[src/rtl/clock_ctrl_pkg.sv]
// Shared state encoding and field limits for the clock time-set controller.
package clock_ctrl_pkg;

  typedef enum logic [1:0] {
    ST_RUN     = 2'd0,
    ST_SET_HR  = 2'd1,
    ST_SET_MIN = 2'd2,
    ST_COMMIT  = 2'd3
  } state_e;

  localparam logic [6:0] MAX_HOURS   = 7'd23;
  localparam logic [6:0] MAX_MINUTES = 7'd59;

endpackage

[src/rtl/wrap_updown.sv]
// 7-bit edit register: parallel load with range clamp, wrapping increment/decrement.
module wrap_updown (
  input  logic       clk,
  input  logic       reset,
  input  logic       enable,
  input  logic       inc,
  input  logic       dec,
  input  logic [6:0] max,
  input  logic       load,
  input  logic [6:0] load_val,
  output logic [6:0] value
);

  logic [6:0] value_q, value_d;

  always_comb begin
    value_d = value_q;
    if (load) begin
      // out-of-range live values restart editing from zero
      value_d = (load_val > max) ? 7'd0 : load_val;
    end else if (enable && inc && !dec) begin
      value_d = (value_q >= max) ? 7'd0 : value_q + 7'd1;
    end else if (enable && dec && !inc) begin
      value_d = (value_q == 7'd0) ? max : value_q - 7'd1;
    end
  end

  always_ff @(posedge clk or negedge reset) begin
    if (!reset) value_q <= '0;
    else        value_q <= value_d;
  end

  assign value = value_q;

endmodule

[src/rtl/clock_set_ctrl.sv]
// Time-set controller: mode button walks RUN -> SET_HR -> SET_MIN -> COMMIT,
// with blinking of the field being edited and an idle timeout that discards edits.
//
// state      | meaning
// -----------+------------------------------------------------------
// ST_RUN     | clock running, edit registers hold last capture
// ST_SET_HR  | hours field editable, hours digits blink
// ST_SET_MIN | minutes field editable, minutes digits blink
// ST_COMMIT  | one-cycle load strobe of edited time into counters
module clock_set_ctrl
  import clock_ctrl_pkg::*;
#(
  parameter int BLINK_TICKS   = 5,
  parameter int TIMEOUT_TICKS = 100
) (
  input  logic       clk,
  input  logic       reset,
  input  logic       tick_100ms,
  input  logic       btn_mode,
  input  logic       btn_inc,
  input  logic       btn_dec,
  input  logic [6:0] cur_hours,
  input  logic [6:0] cur_minutes,
  output logic [6:0] load_hours,
  output logic [6:0] load_minutes,
  output logic       load_en,
  output logic       run_en,
  output logic       blank_hours,
  output logic       blank_minutes,
  output logic [1:0] mode
);

  localparam int BW = (BLINK_TICKS > 1) ? $clog2(BLINK_TICKS + 1) : 1;
  localparam int IW = (TIMEOUT_TICKS > 1) ? $clog2(TIMEOUT_TICKS + 1) : 1;
  localparam logic [BW-1:0] BLINK_LAST = BW'(BLINK_TICKS - 1);
  localparam logic [IW-1:0] IDLE_LAST  = IW'(TIMEOUT_TICKS - 1);

  state_e        state_q, state_d;
  logic [BW-1:0] blink_q, blink_d;
  logic [IW-1:0] idle_q, idle_d;
  logic          phase_q, phase_d;
  logic          load_en_q, run_en_q, blank_hours_q, blank_minutes_q;

  logic any_btn, editing, timeout, capture;

  assign any_btn = btn_mode | btn_inc | btn_dec;
  assign editing = (state_q == ST_SET_HR) || (state_q == ST_SET_MIN);
  // a press in the timeout cycle wins: it clears the idle count instead
  assign timeout = editing && tick_100ms && !any_btn && (idle_q == IDLE_LAST);
  assign capture = (state_q == ST_RUN) && btn_mode;

  always_comb begin
    state_d = state_q;
    case (state_q)
      ST_RUN:     if (btn_mode) state_d = ST_SET_HR;
      ST_SET_HR:  if (btn_mode) state_d = ST_SET_MIN;
                  else if (timeout) state_d = ST_RUN;
      ST_SET_MIN: if (btn_mode) state_d = ST_COMMIT;
                  else if (timeout) state_d = ST_RUN;
      ST_COMMIT:  state_d = ST_RUN;
      default:    state_d = ST_RUN;
    endcase
  end

  always_comb begin
    blink_d = '0;
    phase_d = 1'b0;
    idle_d  = '0;
    if (editing && !any_btn && (state_d == state_q)) begin
      blink_d = blink_q;
      phase_d = phase_q;
      idle_d  = idle_q;
      if (tick_100ms) begin
        idle_d = idle_q + IW'(1);
        if (blink_q == BLINK_LAST) begin
          blink_d = '0;
          phase_d = ~phase_q;
        end else begin
          blink_d = blink_q + BW'(1);
        end
      end
    end
  end

  always_ff @(posedge clk or negedge reset) begin
    if (!reset) begin
      state_q         <= ST_RUN;
      blink_q         <= '0;
      idle_q          <= '0;
      phase_q         <= 1'b0;
      load_en_q       <= 1'b0;
      run_en_q        <= 1'b1;
      blank_hours_q   <= 1'b0;
      blank_minutes_q <= 1'b0;
    end else begin
      state_q         <= state_d;
      blink_q         <= blink_d;
      idle_q          <= idle_d;
      phase_q         <= phase_d;
      load_en_q       <= (state_d == ST_COMMIT);
      run_en_q        <= (state_d == ST_RUN) || (state_d == ST_COMMIT);
      blank_hours_q   <= (state_d == ST_SET_HR) && phase_d;
      blank_minutes_q <= (state_d == ST_SET_MIN) && phase_d;
    end
  end

  // mode press in an edit state advances only; the inc/dec is dropped
  wrap_updown u_hours (
    .clk      (clk),
    .reset    (reset),
    .enable   ((state_q == ST_SET_HR) && !btn_mode),
    .inc      (btn_inc),
    .dec      (btn_dec),
    .max      (MAX_HOURS),
    .load     (capture),
    .load_val (cur_hours),
    .value    (load_hours)
  );

  wrap_updown u_minutes (
    .clk      (clk),
    .reset    (reset),
    .enable   ((state_q == ST_SET_MIN) && !btn_mode),
    .inc      (btn_inc),
    .dec      (btn_dec),
    .max      (MAX_MINUTES),
    .load     (capture),
    .load_val (cur_minutes),
    .value    (load_minutes)
  );

  assign load_en       = load_en_q;
  assign run_en        = run_en_q;
  assign blank_hours   = blank_hours_q;
  assign blank_minutes = blank_minutes_q;
  assign mode          = state_q;

endmodule

[config.mk]
export PLATFORM = ihp-sg13g2
export DESIGN_NAME = clock_set_ctrl
export DESIGN_NICKNAME = d
export VERILOG_FILES = /design/src/rtl/clock_ctrl_pkg.sv /design/src/rtl/wrap_updown.sv /design/src/rtl/clock_set_ctrl.sv
export SDC_FILE = /design/constraint.sdc
export NUM_CORES = 1
export LEC_CHECK = 0
export ABC_CLOCK_PERIOD_IN_PS = 900
export BUFFER_PORTS_ARGS = -buffer_cell sg13g2_buf_1
export CORE_MARGIN = 20
export CORE_UTILIZATION = 51
export CTS_CLUSTER_SIZE = 5
export DETAILED_ROUTE_END_ITERATION = 16
export PLACE_DENSITY = 0.87
export SYNTH_ARGS = -nofsm -noshare
export SYNTH_HDL_FRONTEND = slang
export SYNTH_SLANG_ARGS = --single-unit
[constraint.sdc]
create_clock -name clk -period 0.9 [get_ports clk]
set_input_delay 0.18 -clock clk [delete_from_list [all_inputs] [get_ports clk]]
set_output_delay 0.18 -clock clk [all_outputs]
set_load 0.05 [all_outputs]
==> reports/metrics.yaml, run 1 <==
global_routing:
  grt_pass1_wl_um: 13200
  grt_max_degree: 9
  gr-total-overflow: 0
  first_global_vias: 2117
  grt_usage_pct: 7.67
  antenna_found_initial: 0
worst_hold_path:
  hold_path_depth: 3
  holdPathEnd: "u_hours.value[1]$_DFFE_PN0P_"
  hp-class: "input pin to flip-flop"
  min_from: "cur_hours[1]"
floorplanning:
  die_area_mm2: 0.0155
  rows: 21
  ioPinCount: 40
  die_w_um: 124
  design.core.area_mm2: 0.00667
  nWellTaps: 0
  start_util_pct: 54.4
  fp.dieH_um: 124
clock_tree:
  cts_root_buf: "buf_4"
  htreeDepth: 3
  cts.path.max_buffers: 2
  insertion_delay_ns: 0.22
  postCtsHoldBufs: 0
  cts.sinks: 31
  cts_inserted_buffers: 9
  path_clk_slew_ns: 0.04
  cts_tree: "done"
yosys:
  ys.flop_type: "dfrbpq_1"
  avgSynthCellArea_um2: 15.5
  synth_area_mm2: 0.00363
  ys_seq_elements: 31
  syn_nets: 254
  ys_seq_area_share_pct: 41.8
  yosysUniqueCellTypes: 35
  synth_warnings: 1
  syn_inst: 234
drt:
  wl_um: 9350
  drtIter0Drc: 172
  drt_first_pass_iters: 4
  drc: 0
  drt-vias-per-instance: 5.97
  avgRoutedWirePerCell_um: 24.6
  drtAntennaViolNets: 0
  dr_total_vias: 2267
power:
  share_comb_of_total_power_pct: 51.2
  p_sw_uw: 2350
  p_total_uw: 6640
  p_int_uw: 4290
  p_sw_share_pct: 35.4
  power_frac_seq_pct: 36.8
  clkPwrFrac_pct: 12.0
  vdd_drop_max_uv: 9330
  cellPowerDensity_mw_per_mm2: 1250
  p_leak_uw: 0.133
worst_setup_path:
  crit_chain: "nand2b_2 > buf_2 > o21ai_1 > buf_1 > a21oi_2 > o21ai_1 > o21ai_1"
  cp.required_ns: 1.00
  reg2reg_from: "mode[0]$_DFF_PN0_"
  r2r_setup_slack_ns: -0.24
  crit_path_start_kind: "flip-flop"
  critPathCaptureType: "flip-flop"
  crit_top_cell: "o21ai_1"
  rr_worst_depth: 7
  path_class: "flip-flop to flip-flop"
  path_max_fanout: 6
  slowest_delay_ns: 0.24
  crit_path_top_delay_cell: "dfrbpq_2"
  worst-path-buf-inv: 2
  critPathTopFamily: "compound AO/OA/AOI/OAI gates"
  critPathArrivalTime_ns: 1.25
  reg2reg_to: "u_hours.value[3]$_DFFE_PN0P_"
sta:
  fin_setup_tns_ns: -3.98
  fmax_ghz: 0.875
  fin_ws_ns: -0.243
  layout_min_cycle_time_ns: 1.14
  setup_viol: 31
  finalClockSkew_ns: 0.00829
  relSlewSlack_pct: 90.9
  rsz0062_at_grt: "true"
  drv_slew: 0
  tightest_slew_ns: 0.229
  finalHoldViolCount: 0
  finalCritPeriodShare_pct: 127
  drv_fanout: 0
final_layout:
  multi_input_area_mm2: 0.00207
  fillerInstances: 255
  syn_to_final_growth_pct: 46.7
  drive_above_1_share_pct: 30.3
  seqCellArea_mm2: 0.00154
  nNetsFinal: 395
  antenna_cells: 0
run:
  drv_cap: 0
place:
  gp_congestion: 0.516
  hpwl_um: 6350
  io_buffers: 39
run_status:
  violations: "negative setup slack"
  status: "complete, but fails checks"
## timing repair
action                                 in CTS  in global routing
setup endpoints to repair                  42                 45
pin swaps                                  17                 16
endpoints found under the hold margin       0                  0
resized for setup                          52                 48
setup buffers                               7                 11
gates cloned                                0                  0
## cell usage in the layout, fill, tap and decap left out, drive strengths merged, types with 3 or more instances in the layout
cell,count
nor2,26
a221oi,7
nor4,5
o21ai,19
nand2,18
nand3,7
buf,152
a21oi,14
xnor2,10
nand3b,3
a22oi,10
and2,7
nand2b,10
nand4,5
nor3,10
and3,7
inv,12
nor2b,11
xor2,8
dfrbpq,31
## cell usage after synthesis, drive strengths merged (8+ instances only)
| library cell | number | area (µm²) |
|---|---|---|
| nor2b | 11 | 103 |
| xnor2 | 10 | 145 |
| o21ai | 19 | 172 |
| nor3 | 10 | 112 |
| nand2 | 18 | 131 |
| nor2 | 26 | 196 |
| nand2b | 10 | 107 |
| a22oi | 10 | 108 |
| dfrbpq | 31 | 1520 |
| xor2 | 8 | 116 |
| a21oi | 14 | 127 |
| inv | 11 | 61.7 |
## how the worst max path moves through the flow
stage	start	slack (ns)	cells after the start	end
after global placement	btn_mode	-0.23	8	u_minutes.value[3]$_DFFE_PN0P_
final	mode[0]$_DFF_PN0_	-0.24	7	u_hours.value[3]$_DFFE_PN0P_
after detailed placement	btn_mode	-0.29	7	u_hours.value[2]$_DFFE_PN0P_
after CTS	u_minutes.value[2]$_DFFE_PN0P_	-0.13	5	u_minutes.value[5]$_DFFE_PN0P_
after global routing	mode[0]$_DFF_PN0_	-0.34	6	u_hours.value[3]$_DFFE_PN0P_
after floorplan	u_minutes.value[0]$_DFFE_PN0P_	-0.20	6	u_minutes.value[5]$_DFFE_PN0P_
## cells by family after synthesis
group                  count (synthesis)  share of synthesized area, %
AND/OR/NAND/NOR                      115                          30.5
AO/OA/AOI/OAI                         51                          14.4
flip-flops                            31                          41.8
XOR/XNOR                              18                          7.20
buffers and inverters                 18                          5.55
multiplexers                           1                         0.500
## final cells by class
type | count | share of cell area, %
Multi-Input combinational cell | 185 | 38.8
Sequential cell | 31 | 28.9
Timing Repair Buffer | 137 | 27.8
Clock buffer | 15 | 3.27
Inverter | 11 | 1.16
Clock inverter | 1 | 0.102
## sequential cells by signal, indices dropped and copies added (netlist names)
name and flops:
blink_q 3, phase_q 1, load_en 1, u_hours.value 7
blank_minutes 1, blank_hours 1, run_en 1, idle_q 7
u_minutes.value 7, mode 2
## routing by layer
layer | vias up | wire (µm) | global-route usage [%]
Metal4 | 4 | 663 | 0.181
Metal3 | 111 | 3440 | 10.5
Metal2 | 1003 | 5220 | 21.4
Metal1 | 1149 | - | -
Metal5 | - | 29 | 0
## power by group through the flow
stage               logic, µW  registers, µW  clock network [µW]
detailed placement       2480           2450                   0
CTS                      2750           2440                 808
floorplan                1390           2920                   0
finish                   3400           2440                 796
global placement         2390           2450                   0
global route             3610           2470                 875
## stage by stage
step / cells / hold slack, ns / utilization, % / area, µm² / setup slack, ns
2_1_floorplan: 234 / 0.277 / - / 3710 / -0.202
3_3_place_gp: 348 / 0.336 / 67.5 / 4500 / -0.225
3_5_place_dp: 348 / 0.351 / 67.5 / 4500 / -0.288
4_1_cts: 370 / 0.157 / 73.9 / 4930 / -0.134
5_1_grt: 380 / 0.151 / 79.9 / 5330 / -0.338
6_report: 380 / 0.171 / 79.9 / 5330 / -0.243
## tightest hold or removal path, delay by kind of cell
kind / cells / cell delay (ns)
compound gates: 1 / 0.05
simple gates: 1 / 0.05
buf+inv: 1 / 0.05
(Power assumes the default switching activity.)
==> run 2: changes to the inputs <==
Settings changed: ABC_CLOCK_PERIOD_IN_PS 900 to 1000.
Clock period 0.9 ns to 1 ns, I/O delays scaled along.
==> reports/metrics.yaml, run 2 (synthesis gave the netlist of run 1 again) <==
clock_tree:
  insertion_delay_ns: 0.22  # about the same
  cts_tree: "done"
  postCtsHoldBufs: 0  # unchanged
  cts.sinks: 31  # unchanged
  path_clk_slew_ns: 0.04  # about the same
  cts_root_buf: "buf_4"
  cts.path.max_buffers: 2  # unchanged
  cts_inserted_buffers: 9  # unchanged
  htreeDepth: 3  # unchanged
worst_setup_path:
  path_class: "flip-flop to flip-flop"
  r2r_setup_slack_ns: -0.07  # +0.17 ns
  crit_path_start_kind: "flip-flop"
  critPathCaptureType: "flip-flop"
  cp.required_ns: 1.10  # +0.10 ns
  path_max_fanout: 7  # +1
  critPathArrivalTime_ns: 1.17  # -0.08 ns
power:
  vdd_drop_max_uv: 11200  # +20%
  cellPowerDensity_mw_per_mm2: 1120  # -11%
  p_total_uw: 5370  # -19%
  p_leak_uw: 0.148  # +11%
sta:
  finalCritPeriodShare_pct: 107  # -20 points
  layout_min_cycle_time_ns: 1.07  # -0.0717 ns
  setup_viol: 21  # -32%
  relSlewSlack_pct: 90.0  # -0.85 points
  drv_fanout: 0  # unchanged
  drv_slew: 0  # unchanged
  fin_setup_tns_ns: -0.757  # +3.22 ns
  tightest_slew_ns: 0.251  # +0.0213 ns
  finalHoldViolCount: 0  # unchanged
  fin_ws_ns: -0.0714  # +0.172 ns
  rsz0062_at_grt: "true"
  finalClockSkew_ns: 0.00903  # +0.000742 ns
  fmax_ghz: 0.933  # +6.7%
place:
  hpwl_um: 6170  # -2.9%
  dp.cells: 328  # -5.7%
  gp_congestion: 0.526  # +2.1%
  io_buffers: 39  # unchanged
floorplanning:
  ioPinCount: 40  # unchanged
  design.core.area_mm2: 0.00667  # unchanged
  fp.dieH_um: 124  # unchanged
  die_w_um: 124  # unchanged
  rows: 21  # unchanged
  start_util_pct: 54.4  # unchanged
  nWellTaps: 0  # unchanged
  die_area_mm2: 0.0155  # unchanged
final_layout:
  final_util_pct: 72.3  # -7.6 points
  seqCellArea_mm2: 0.00154  # unchanged
  fillerInstances: 301  # +18%
  fin_cells: 362  # -4.7%
  syn_to_final_growth_pct: 32.7
  layout_commonest_cell: "buf_1"
  final_cell_mix: "buf_1 (99), dfrbpq_1 (20), o21ai_1 (19)"
  antenna_cells: 0  # unchanged
  drive_above_1_share_pct: 23.5  # -6.8 points
  nNetsFinal: 377  # -4.6%
  multi_input_area_mm2: 0.00203  # -1.8%
global_routing:
  grt_usage_pct: 7.54  # -0.13 points
  gr-total-overflow: 0  # unchanged
  antenna_found_initial: 0  # unchanged
  grt_max_degree: 9  # unchanged
  grt_pass1_wl_um: 13300  # +0.60%
  first_global_vias: 2101  # -0.76%
drt:
  drtIter0Drc: 144  # -16%
  drt_first_pass_iters: 4  # unchanged
  avgRoutedWirePerCell_um: 23.7  # -3.6%
  drtAntennaViolNets: 0  # unchanged
  dr_total_vias: 2189  # -3.4%
  drt-vias-per-instance: 6.05  # +1.4%
  drc: 0  # unchanged
  wl_um: 8590  # -8.1%
run_status:
  status: "complete, but fails checks"
  violations: "negative setup slack"
worst_hold_path:
  hp-class: "input pin to flip-flop"
run:
  drv_cap: 0  # unchanged
[run 2: cell count changes in the layout (fill, tap and decap cells not counted), moves of 3 or more]
cell     delta
a21oi_1     +3
nand2_1     +3
buf_1       +7
nand2_2     -3
buf_8      -19
buf_4       -4
a21oi_2     -3
[run 2: where the power goes]
part	switching (µW)	internal, µW	total (µW)
clock	328	399	727
combinational	1470	942	2410
sequential	182	2060	2240
[run 2: critical path, stage by stage (launching register included)]
cell,delay [ns]
dfrbpq_2,0.23
nand2b_2,0.11
buf_2,0.10
o21ai_1,0.14
buf_1,0.12
a22oi_1,0.08
o21ai_1,0.12
o21ai_1,0.06
[run 2: per-stage QoR]
stage / instance area (µm²) / worst slack, ns / hold slack [ns]
after CTS: 4630 / -0.0411 / 0.187
after global routing: 4820 / -0.143 / 0.197
after floorplan: 3690 / -0.102 / 0.297
after global placement: 4350 / -0.125 / 0.325
final: 4820 / -0.0714 / 0.198
after detailed placement: 4350 / -0.178 / 0.335
[run 2: cell type report]
| cell class | count | share of cell area, % |
|---|---|---|
| multi-input combinational | 185 | 42.2 |
| sequential | 31 | 31.9 |
| timing repair buffer | 119 | 20.9 |
| clock buffer | 15 | 3.61 |
| inverter | 11 | 1.32 |
| clock inverter | 1 | 0.113 |
[run 2: what timing repair did]
item	in CTS	in global routing
pin swaps	16	24
setup endpoints to repair	15	30
endpoints found under the hold margin	0	0
resized for setup	9	32
setup buffers	9	10
[run 2: metal layers]
metal / up-vias / track usage (%) / wire length, µm
Metal4: 0 / 0 / 508
Metal2: 991 / 21.5 / 4920
Metal5: - / 0 / 0
Metal1: 1099 / - / -
Metal3: 99 / 10.1 / 3160
[run 2: final timing paths]
check,endpoint,start,cells past startpoint
max,u_hours.value[5]$_DFFE_PN0P_,mode[0]$_DFF_PN0_,7
min reg2reg,u_hours.value[0]$_DFFE_PN0P_,u_hours.value[0]$_DFFE_PN0P_,2
min,u_hours.value[1]$_DFFE_PN0P_,cur_hours[1],3
max in group asynchronous,blink_q[2]$_DFFE_PN0P_,reset,2
max reg2reg,u_hours.value[5]$_DFFE_PN0P_,mode[0]$_DFF_PN0_,7
min in group asynchronous,mode[1]$_DFF_PN0_,reset,1
